[src/rtl/serial_tx.sv]
// serial_tx: 8N1 UART transmitter; define SERIAL_TX_PARITY_EN to add an even-parity bit
module serial_tx #(
    parameter logic [23:0] CLOCKS_PER_BAUD = 24'd868
) (
    input  logic       i_clk,
    input  logic       i_reset,
    input  logic       i_wr,
    input  logic [7:0] i_data,
    output logic       o_uart_tx,
    output logic       o_busy
);
`ifdef SERIAL_TX_PARITY_EN
    typedef enum logic [2:0] {IDLE, START, DATA, PARITY, STOP} state_t;
`else
    typedef enum logic [2:0] {IDLE, START, DATA, STOP} state_t;
`endif
    state_t state = IDLE, state_n;
    logic [23:0] cnt = '0, cnt_n;
    logic [2:0] idx = '0, idx_n;
    logic [7:0] sh = '0, sh_n;
    logic tx = 1'b1, tx_n;
    logic busy = 1'b0, busy_n;
    logic tick;
`ifdef SERIAL_TX_PARITY_EN
    logic par = 1'b0, par_n;
`endif
    assign tick = cnt == '0;
    assign o_uart_tx = tx;
    assign o_busy = busy;
    // next-state and next line value; the line is registered so it never glitches
    always_comb begin
        state_n = state;
        cnt_n = tick ? CLOCKS_PER_BAUD - 24'd1 : cnt - 24'd1;
        idx_n = idx;
        sh_n = sh;
        tx_n = tx;
        busy_n = busy;
`ifdef SERIAL_TX_PARITY_EN
        par_n = par;
`endif
        case (state)
            IDLE: begin
                cnt_n = '0;
                if (i_wr) begin
                    state_n = START;
                    cnt_n = CLOCKS_PER_BAUD - 24'd1;
                    sh_n = i_data;
                    tx_n = 1'b0;
                    busy_n = 1'b1;
`ifdef SERIAL_TX_PARITY_EN
                    par_n = ^i_data;
`endif
                end
            end
            START: if (tick) begin
                state_n = DATA;
                idx_n = '0;
                tx_n = sh[0];
            end
            DATA: if (tick) begin
                if (idx == 3'd7) begin
`ifdef SERIAL_TX_PARITY_EN
                    state_n = PARITY;
                    tx_n = par;
`else
                    state_n = STOP;
                    tx_n = 1'b1;
`endif
                end else begin
                    idx_n = idx + 3'd1;
                    sh_n = sh >> 1;
                    tx_n = sh[1];
                end
            end
`ifdef SERIAL_TX_PARITY_EN
            PARITY: if (tick) begin
                state_n = STOP;
                tx_n = 1'b1;
            end
`endif
            STOP: if (tick) begin
                state_n = IDLE;
                cnt_n = '0;
                tx_n = 1'b1;
                busy_n = 1'b0;
            end
            default: state_n = IDLE;
        endcase
    end
    // state register; reset abandons any frame and returns the line to idle
    always_ff @(posedge i_clk) begin
        if (i_reset) begin
            state <= IDLE;
            cnt <= '0;
            idx <= '0;
            sh <= '0;
            tx <= 1'b1;
            busy <= 1'b0;
`ifdef SERIAL_TX_PARITY_EN
            par <= 1'b0;
`endif
        end else begin
            state <= state_n;
            cnt <= cnt_n;
            idx <= idx_n;
            sh <= sh_n;
            tx <= tx_n;
            busy <= busy_n;
`ifdef SERIAL_TX_PARITY_EN
            par <= par_n;
`endif
        end
    end
endmodule

[config.mk]
export PLATFORM = ihp-sg13g2
export DESIGN_NAME = serial_tx
export DESIGN_NICKNAME = d
export VERILOG_FILES = /design/src/rtl/serial_tx.sv
export SDC_FILE = /design/constraint.sdc
export NUM_CORES = 1
export LEC_CHECK = 0
export ABC_AREA = 1
export BUFFER_PORTS_ARGS = -buffer_cell sg13g2_buf_2
export CAP_MARGIN = 40
export CORE_MARGIN = 25
export CORE_UTILIZATION = 45
export CTS_CLUSTER_DIAMETER = 120
export DETAILED_ROUTE_END_ITERATION = 8
export PLACE_DENSITY = 0.69
export SETUP_SLACK_MARGIN = 0.1
export SYNTH_ARGS = -nofsm -noshare
export SYNTH_HDL_FRONTEND = slang
export SYNTH_SLANG_ARGS = --single-unit
[constraint.sdc]
create_clock -name i_clk -period 1.6 [get_ports i_clk]
set_clock_uncertainty 0.2 [all_clocks]
set_input_delay 0.32 -clock i_clk [delete_from_list [all_inputs] [get_ports i_clk]]
set_output_delay 0.32 -clock i_clk [all_outputs]
set_load 0.1 [all_outputs]
==> impl_metrics.py, run 1 <==
metrics = {
    "routing": {
        "antenna_left": 0,
        "drt_iter0_drc": 120,
        "avgRoutedWirePerCell_um": 17.57,
        "wl_mm": 5.762,
        "drc_errors": 0,
        "first_pass_iters": 4,
        "post_drt_via_cell_ratio": 5.180,
        "vias": 1699,
    },
    "setup_path": {
        "critical_path_required_ns": 1.51,
        "reg2reg_setup_slack_ns": 0.17,
        "end_kind": "flop",
        "crit_path_max_fanout": 7,
        "crit_arrival_ns": 1.33,
        "crit_path_start_kind": "flop",
        "crit_type": "reg -> reg",
    },
    "finish": {
        "final_area_sq_um": 4469,
        "final_common_cell": "nand2_1",
        "diodes": 0,
        "area_growth_pct": 21.09,
        "layout_common_cells": "nand2_1, tiehi, dfrbpq_1",
        "fin_util": 0.5727,
        "finalNetCount": 340,
        "final_layout_size_suffix_gt1_frac": 0.1829,
    },
    "grt": {
        "gr-total-overflow": 0,
        "track_usage": 0.04318,
        "first_global_vias": 1716,
        "antenna_found_initial": 0,
        "grt_pass1_wl_mm": 9.619,
        "grt_max_degree": 9,
    },
    "clocking": {
        "cts_root_buf": "buf_4",
        "cts_max_level": 3,
        "clock-sinks": 39,
        "cts_made_buffers": 9,
        "cts.reportedPaths.clkPinSlew_ns": 0.04,
        "clk_latency_ns": 0.22,
        "cts_buffer_depth": 2,
        "cts_tree": "built",
        "holdBufCountCts": 0,
    },
    "synth": {
        "syn_avg_cell_area_sq_um": 14.88,
        "synth.distinct_cells": 25,
        "synth_area_leaders": "dfrbpq_1, nand2_1, a21oi_1",
        "synth_area_sq_um": 3690,
        "yosysSeqAreaShare": 0.5177,
        "yosysTopAreaCell": "dfrbpq_1",
        "yosys.area.top_type_share": 0.5177,
        "synth_cells": 248,
        "ys_ff_latch": 39,
        "yosysWarnings": 1,
    },
    "worst_hold_path": {
        "hp-class": "in -> reg",
    },
    "sta": {
        "finalMaxSlewViolations": 0,
        "hold_viol": 0,
        "period_needed_ns": 1.426,
        "relSlewSlack": 0.8881,
        "setup_tns_ns": 0,
        "setup_ws_ns": 0.1743,
        "worst_pin_slew_ns": 0.2807,
        "setup_viol": 0,
        "clock.fmax_mhz": 701.4,
        "period_share": 0.8911,
        "rsz0062_at_grt": "yes",
        "fanout_violations": 0,
    },
    "placement": {
        "pre_cts_ws_ns": 0.08089,
        "post_dp_cell_area_sq_um": 4124,
        "gp_congestion": 0.4746,
        "portBuffers": 12,
        "dp_hpwl_mm": 4.404,
    },
    "die": {
        "die-area_sq_um": 19760,
        "taps": 0,
        "start_util": 0.4729,
        "fp.dieH_um": 140.6,
        "core_sq_um": 7804,
        "num_rows": 23,
        "ios": 13,
        "die_w_um": 140.6,
    },
    "run": {
        "maxCapViolCount": 0,
    },
    "power_and_ir_drop": {
        "ir_worst_vdd_mv": 4.425,
        "power_w": 0.003568,
        "p_leak_nw": 220.3,
        "p_per_area_nw_per_um2": 798.5,
    },
    "run_status": {
        "outcome": "complete, no violations",
    },
}
==> cells by family after synthesis <==
logic type	count (synthesis)	share of synthesized area
other	1	0.001967
flip-flops	39	0.5177
AO/OA/AOI/OAI	43	0.1072
AND/OR/NAND/NOR	131	0.3038
buffers and inverters	31	0.05752
XOR/XNOR	3	0.01180
==> stage by stage <==
step	hold slack, ns	instances
5_1_grt	0.03749	328
3_3_place_gp	0.07395	306
6_report	0.05376	328
3_5_place_dp	0.08227	306
2_1_floorplan	0.05850	286
4_1_cts	0.04763	320
==> synthesized netlist by cell type, drive strengths merged <==
cell	count
nand3b	3
inv	24
xor2	1
nand2	47
o21ai	7
tiehi	1
nor3	5
or2	1
nor2b	11
a21oi	35
nor4	2
xnor2	2
nand2b	5
buf	7
nor2	32
a221oi	1
nand3	25
dfrbpq	39
==> per-layer routing <==
metal | up-vias | GRT usage | wire length [um]
Metal5 | - | 0 | 0
Metal4 | 0 | 0 | 96
Metal3 | 20 | 0.06699 | 2426
Metal2 | 720 | 0.1109 | 3238
Metal1 | 959 | - | -
==> cell type report <==
cell class	instances	area (sq um)
clock buffer	9	130.6
clock inverter	1	5.443
fill	468	3335
inverter	24	136.1
multi-input combinational	177	1602
sequential	39	1916
tie	39	283.0
timing repair buffer	39	395.5
==> where the power goes <==
group | internal (W) | total, W | switching, W
clock network | 0.000208 | 0.000421 | 0.000213
logic | 0.000570 | 0.00133 | 0.000762
registers | 0.00168 | 0.00182 | 0.000135
total | 0.00246 | 0.00357 | 0.00111
==> timing repair <==
action	CTS	global route
hold endpoints to repair	0	0
setup buffers	4	8
setup endpoints to repair	26	38
resized for setup	0	23
gates cloned	0	0
pin swaps	2	9
==> worst max-delay path, cell delays in order (launching register included) <==
cell,delay [ns]
dfrbpq_2,0.21
nor3_2,0.11
nand3_1,0.15
nor3_2,0.13
nand3_1,0.08
buf_2,0.12
nand2_2,0.06
buf_8,0.09
nand3_1,0.06
nand2_1,0.06
nor2_2,0.04
==> state kept, by name, summed over array words and instances (netlist names) <==
name	flops
o_uart_tx	1
cnt	24
sh	8
state	2
idx	3
o_busy	1
==> path summary, 6_finish.rpt <==
check                from  depth (start not counted)      end
hold / removal    i_reset                          2   cnt[1]
setup / recovery   cnt[1]                         10    sh[5]
setup reg to reg   cnt[1]                         10    sh[5]
hold reg to reg   cnt[23]                          2  cnt[23]
(Power assumes the default switching activity.)
==> inputs of run 2 (changes only) <==
Settings changed: BUFFER_PORTS_ARGS -buffer_cell sg13g2_buf_2 to -buffer_cell sg13g2_buf_4.
==> run 2 against run 1 <==
  * Routed wire length fell by 1.8%
  * Register-to-register slack worse by 0.02 ns
  * Clock power grew 1%
==> impl_metrics.py, run 2 (synthesis gave the netlist of run 1 again) <==
metrics = {
    "run_status": {
        "outcome": "complete, no violations",
    },
    "setup_path": {
        "reg2reg_setup_slack_ns": 0.16,
        "crit_path_max_fanout": 3,
        "worstReg2RegStart": "cnt[0]",
        "cp_slowest_cell": "dfrbpq_2",
        "crit_family": "simple AND/OR/NAND/NOR gates",
        "critical_path_required_ns": 1.51,
        "crit_arrival_ns": 1.36,
        "worstPathCellList": "buf_2 -> nor2_1 -> nand3_1 -> nor2b_1 -> nand3_1 -> nor2b_2 -> nand3b_1 -> or2_1 -> nor2b_1",
        "max_stage_delay_ns": 0.19,
        "end_kind": "flop",
        "reg2reg_depth": 9,
        "crit_type": "reg -> reg",
        "crit_path_start_kind": "flop",
        "crit_buf_inv": 1,
        "r2r_end": "cnt[23]",
    },
    "die": {
        "start_util": 0.4729,
        "fp.dieH_um": 140.6,
        "die-area_sq_um": 19760,
        "num_rows": 23,
        "taps": 0,
        "ios": 13,
        "die_w_um": 140.6,
        "core_sq_um": 7804,
    },
    "finish": {
        "finalNetCount": 341,
        "final_layout_size_suffix_gt1_frac": 0.1702,
        "top_regs": "cnt: 24 flops, sh: 8 flops, idx: 3 flops",
        "layout_common_cells": "nand2_1, tiehi, dfrbpq_1",
        "fin_util": 0.5748,
        "diodes": 0,
        "area_growth_pct": 21.53,
        "largest_register_ffs": 24,
        "regMostFlops": "cnt",
        "final_common_cell": "nand2_1",
    },
    "routing": {
        "drt_iter0_drc": 79,
        "antenna_left": 0,
        "post_drt_via_cell_ratio": 5.131,
        "avgRoutedWirePerCell_um": 17.20,
        "vias": 1688,
        "first_pass_iters": 4,
        "drc_errors": 0,
        "wl_mm": 5.659,
    },
    "grt": {
        "antenna_found_initial": 0,
        "first_global_vias": 1647,
        "grt_pass1_wl_mm": 9.028,
        "grt_max_degree": 9,
        "gr-total-overflow": 0,
        "track_usage": 0.04144,
    },
    "sta": {
        "relSlewSlack": 0.8884,
        "timing.hold.ws_ns": 0.03892,
        "fanout_violations": 0,
        "setup_tns_ns": 0,
        "period_needed_ns": 1.444,
        "finalMaxSlewViolations": 0,
        "setup_viol": 0,
        "worst_pin_slew_ns": 0.2797,
        "period_share": 0.9026,
        "setup_ws_ns": 0.1559,
        "hold_viol": 0,
        "rsz0062_at_grt": "yes",
        "clock.fmax_mhz": 692.5,
    },
    "power_and_ir_drop": {
        "p_leak_nw": 223.2,
        "power_w": 0.003511,
        "p_per_area_nw_per_um2": 782.9,
        "ir_worst_vdd_mv": 7.117,
    },
    "worst_hold_path": {
        "hold_end": "cnt[1]",
        "min_path_cells": 2,
        "min_from": "i_reset",
        "hp-class": "in -> reg",
    },
    "run": {
        "maxCapViolCount": 0,
    },
    "clocking": {
        "cts_buffer_depth": 2,
        "cts.reportedPaths.clkPinSlew_ns": 0.04,
        "cts_made_buffers": 9,
        "holdBufCountCts": 0,
        "clk_latency_ns": 0.23,
        "cts_root_buf": "buf_4",
        "clock-sinks": 39,
        "cts_tree": "built",
        "cts_max_level": 3,
    },
    "placement": {
        "gp_congestion": 0.4722,
        "dp_hpwl_mm": 4.055,
        "portBuffers": 12,
        "pre_cts_ws_ns": 0.09492,
    },
}
## run 2: worst register-to-register path, stage by stage (launching register included)
cell      delay [ns]
dfrbpq_2        0.19
buf_2           0.08
nor2_1          0.07
nand3_1         0.10
nor2b_1         0.08
nand3_1         0.12
nor2b_2         0.09
nand3b_1        0.16
or2_1           0.16
nor2b_1         0.08
## run 2: worst max path at each step
stage / from / end / slack, ns / depth (start not counted)
after CTS: cnt[0] / idx[0] / 0.10 / 8
after global placement: cnt[6] / cnt[0] / 0.09 / 9
after floorplan: cnt[0] / sh[1] / 0.21 / 10
after detailed placement: cnt[6] / cnt[7] / 0.09 / 8
final: cnt[0] / cnt[23] / 0.16 / 9
after global routing: cnt[1] / cnt[7] / 0.01 / 8
## run 2: per-stage QoR
stage / area, sq um / std cells
3_5_place_dp: 4153 / 303
5_1_grt: 4485 / 329
3_3_place_gp: 4153 / 303
4_1_cts: 4297 / 314
2_1_floorplan: 3966 / 286
6_report: 4485 / 329
## run 2: cell type report
class                   instances  area, sq um
clock buffers                   9        130.6
clock inverters                 1        5.443
fillers                       445         3319
inverters                      24        136.1
multi-input cells             177         1606
flip-flops and latches         39         1916
tie cells                      39        283.0
repair buffers                 40        408.2
## run 2: layer usage
layer   GRT usage  routed length, um  share of wire  vias to the layer above
Metal5          0                  0              0                        -
Metal4          0                116          0.020                        0
Metal3    0.07166               2529           0.45                       29
Metal2    0.09675               3014           0.53                      698
Metal1          -                  -              -                      961
## run 2: power by group
group / switching (W) / total, W / internal (W)
clock: 0.000217 / 0.000425 / 0.000208
combinational: 0.000768 / 0.00128 / 0.000516
sequential: 0.000122 / 0.00180 / 0.00168
total: 0.00111 / 0.00351 / 0.00240
## run 2: repair_timing
action	CTS	global route
gates cloned	0	0
endpoints found under the setup margin	14	39
pin swaps	0	8
gates resized for setup	0	18
setup buffers	1	15
==> inputs of run 3 (changes only) <==
Settings changed: CORE_UTILIZATION 45 to 40, PLACE_DENSITY 0.69 to 0.59, SLEW_MARGIN set to 5.
==> run 3 against run 2 <==
  * Setup slack improved by 0.022 ns
  * Flip-flop and latch count did not move
  * Cell count rose by 0.91%
  * Largest power group unchanged
==> impl_metrics.py, run 3 (synthesis gave the netlist of run 1 again) <==
metrics = {
    "setup_path": {
        "reg2reg_setup_slack_ns": 0.18,
        "worstPathCellList": "nor3_2 -> nand3_1 -> nor3_2 -> nand3_1 -> buf_4 -> nand2_2 -> buf_8 -> nand3_1 -> nand2_1 -> nor2_2",
        "cp_num_cells": 10,
        "cp_slowest_cell": "dfrbpq_2",
        "max_stage_delay_ns": 0.19,
        "crit_path_max_fanout": 5,
        "reg2reg_depth": 10,
        "end_kind": "flop",
        "crit_buf_inv": 2,
        "crit_arrival_ns": 1.34,
        "crit_path_start_kind": "flop",
        "crit_type": "reg -> reg",
        "crit_family": "simple AND/OR/NAND/NOR gates",
        "critical_path_required_ns": 1.52,
        "cp_common_cell": "nand3_1",
    },
    "finish": {
        "final_common_cell": "nand2_1",
        "fill_cells": 549,
        "area_growth_pct": 23.40,
        "regMostFlops": "cnt",
        "finalNetCount": 344,
        "fin_util": 0.5045,
        "multi_input_area_sq_um": 1626,
        "layout_common_cells": "nand2_1, tiehi, a21oi_1, dfrbpq_1",
        "top_regs": "cnt: 24 flops, sh: 8 flops, idx: 3 flops",
        "final_layout_size_suffix_gt1_frac": 0.1988,
        "final_area_sq_um": 4554,
        "largest_register_ffs": 24,
        "diodes": 0,
        "ff_latch_area_sq_um": 1921,
    },
    "sta": {
        "clock.fmax_mhz": 703.0,
        "finalMaxSlewViolations": 0,
        "worst_pin_slew_ns": 0.2853,
        "rsz0062_at_grt": "yes",
        "relSlewSlack": 0.8862,
        "period_share": 0.8890,
        "fanout_violations": 0,
        "hold_viol": 0,
        "setup_tns_ns": 0,
        "period_needed_ns": 1.422,
        "setup_viol": 0,
    },
    "clocking": {
        "clk_latency_ns": 0.23,
        "cts_max_level": 3,
        "holdBufCountCts": 0,
        "clock-sinks": 39,
        "cts.reportedPaths.clkPinSlew_ns": 0.04,
        "cts_tree": "built",
        "cts_buffer_depth": 2,
        "cts_made_buffers": 9,
        "cts_root_buf": "buf_4",
    },
    "routing": {
        "antenna_left": 0,
        "vias": 1696,
        "wl_mm": 5.778,
        "post_drt_via_cell_ratio": 5.108,
        "drc_errors": 0,
        "wl_metal2_mm": 3.169,
        "first_pass_iters": 4,
        "avgRoutedWirePerCell_um": 17.40,
        "drt_iter0_drc": 138,
        "route.metal4.wl_um": 92,
        "route.metal3.wl_mm": 2.516,
    },
    "placement": {
        "portBuffers": 12,
        "post_dp_cell_area_sq_um": 4159,
        "gp_congestion": 0.4640,
        "dp_hpwl_mm": 4.303,
    },
    "grt": {
        "busiest_layer": "Metal2",
        "gr-total-overflow": 0,
        "grt_use_metal3": 0.06390,
        "first_global_vias": 1743,
        "grt_pass1_wl_mm": 9.475,
        "metal4_usage": 0,
        "antenna_found_initial": 0,
        "grt_max_degree": 9,
        "globalRoutemetal2Util": 0.09549,
        "track_usage": 0.03898,
    },
    "die": {
        "start_util": 0.4088,
        "die-area_sq_um": 21330,
        "core_sq_um": 9027,
        "fp.dieH_um": 146.1,
        "num_rows": 25,
        "die_w_um": 146.1,
        "ios": 13,
        "taps": 0,
    },
    "power_and_ir_drop": {
        "p_leak_nw": 294.1,
        "p_per_area_nw_per_um2": 787.1,
        "ir_worst_vdd_mv": 5.845,
    },
    "run": {
        "maxCapViolCount": 0,
    },
    "worst_hold_path": {
        "min_path_cells": 2,
        "hp-class": "in -> reg",
    },
    "run_status": {
        "outcome": "complete, no violations",
    },
}
run 3: what timing repair did:
item | CTS | global route
setup endpoints to repair | 34 | 39
pin swaps | 0 | 14
gates resized for setup | 4 | 29
setup buffers | 1 | 17
run 3: final timing paths:
check | from | end
worst max-delay path | cnt[2] | sh[2]
worst min-delay path | i_reset | sh[7]
worst max register to register | cnt[2] | sh[2]
worst min register to register | cnt[23] | cnt[23]
run 3: per-stage QoR:
stage,hold slack (ns),setup slack [ns],cells,total power [W]
2_1_floorplan,0.05850,0.2122,286,0.002695
3_3_place_gp,0.07522,0.08730,304,0.002935
3_5_place_dp,0.08675,0.07307,304,0.002939
4_1_cts,0.03317,0.1152,315,0.003401
5_1_grt,0.02327,0.06143,332,0.003839
6_report,0.03496,0.1776,332,0.003585
run 3: layer usage:
| metal | share of wire | vias to the layer above |
|---|---|---|
| Metal5 | 0 | - |
| Metal4 | 0.016 | 0 |
| Metal3 | 0.44 | 13 |
| Metal2 | 0.55 | 719 |
| Metal1 | - | 964 |
run 3: area by class of cell:
cell class	count	share of cell area
Inverter	24	0.03108
Multi-Input combinational cell	177	0.3570
Timing Repair Buffer	43	0.09801
Sequential cell	39	0.4219
Clock inverter	1	0.001195
Clock buffer	9	0.02869
Tie cell	39	0.06215
run 3: where the power goes:
part	internal [W]	switching, W
combinational	0.000558	0.000784
sequential	0.00169	0.000132
clock	0.000208	0.000218
total	0.00245	0.00113
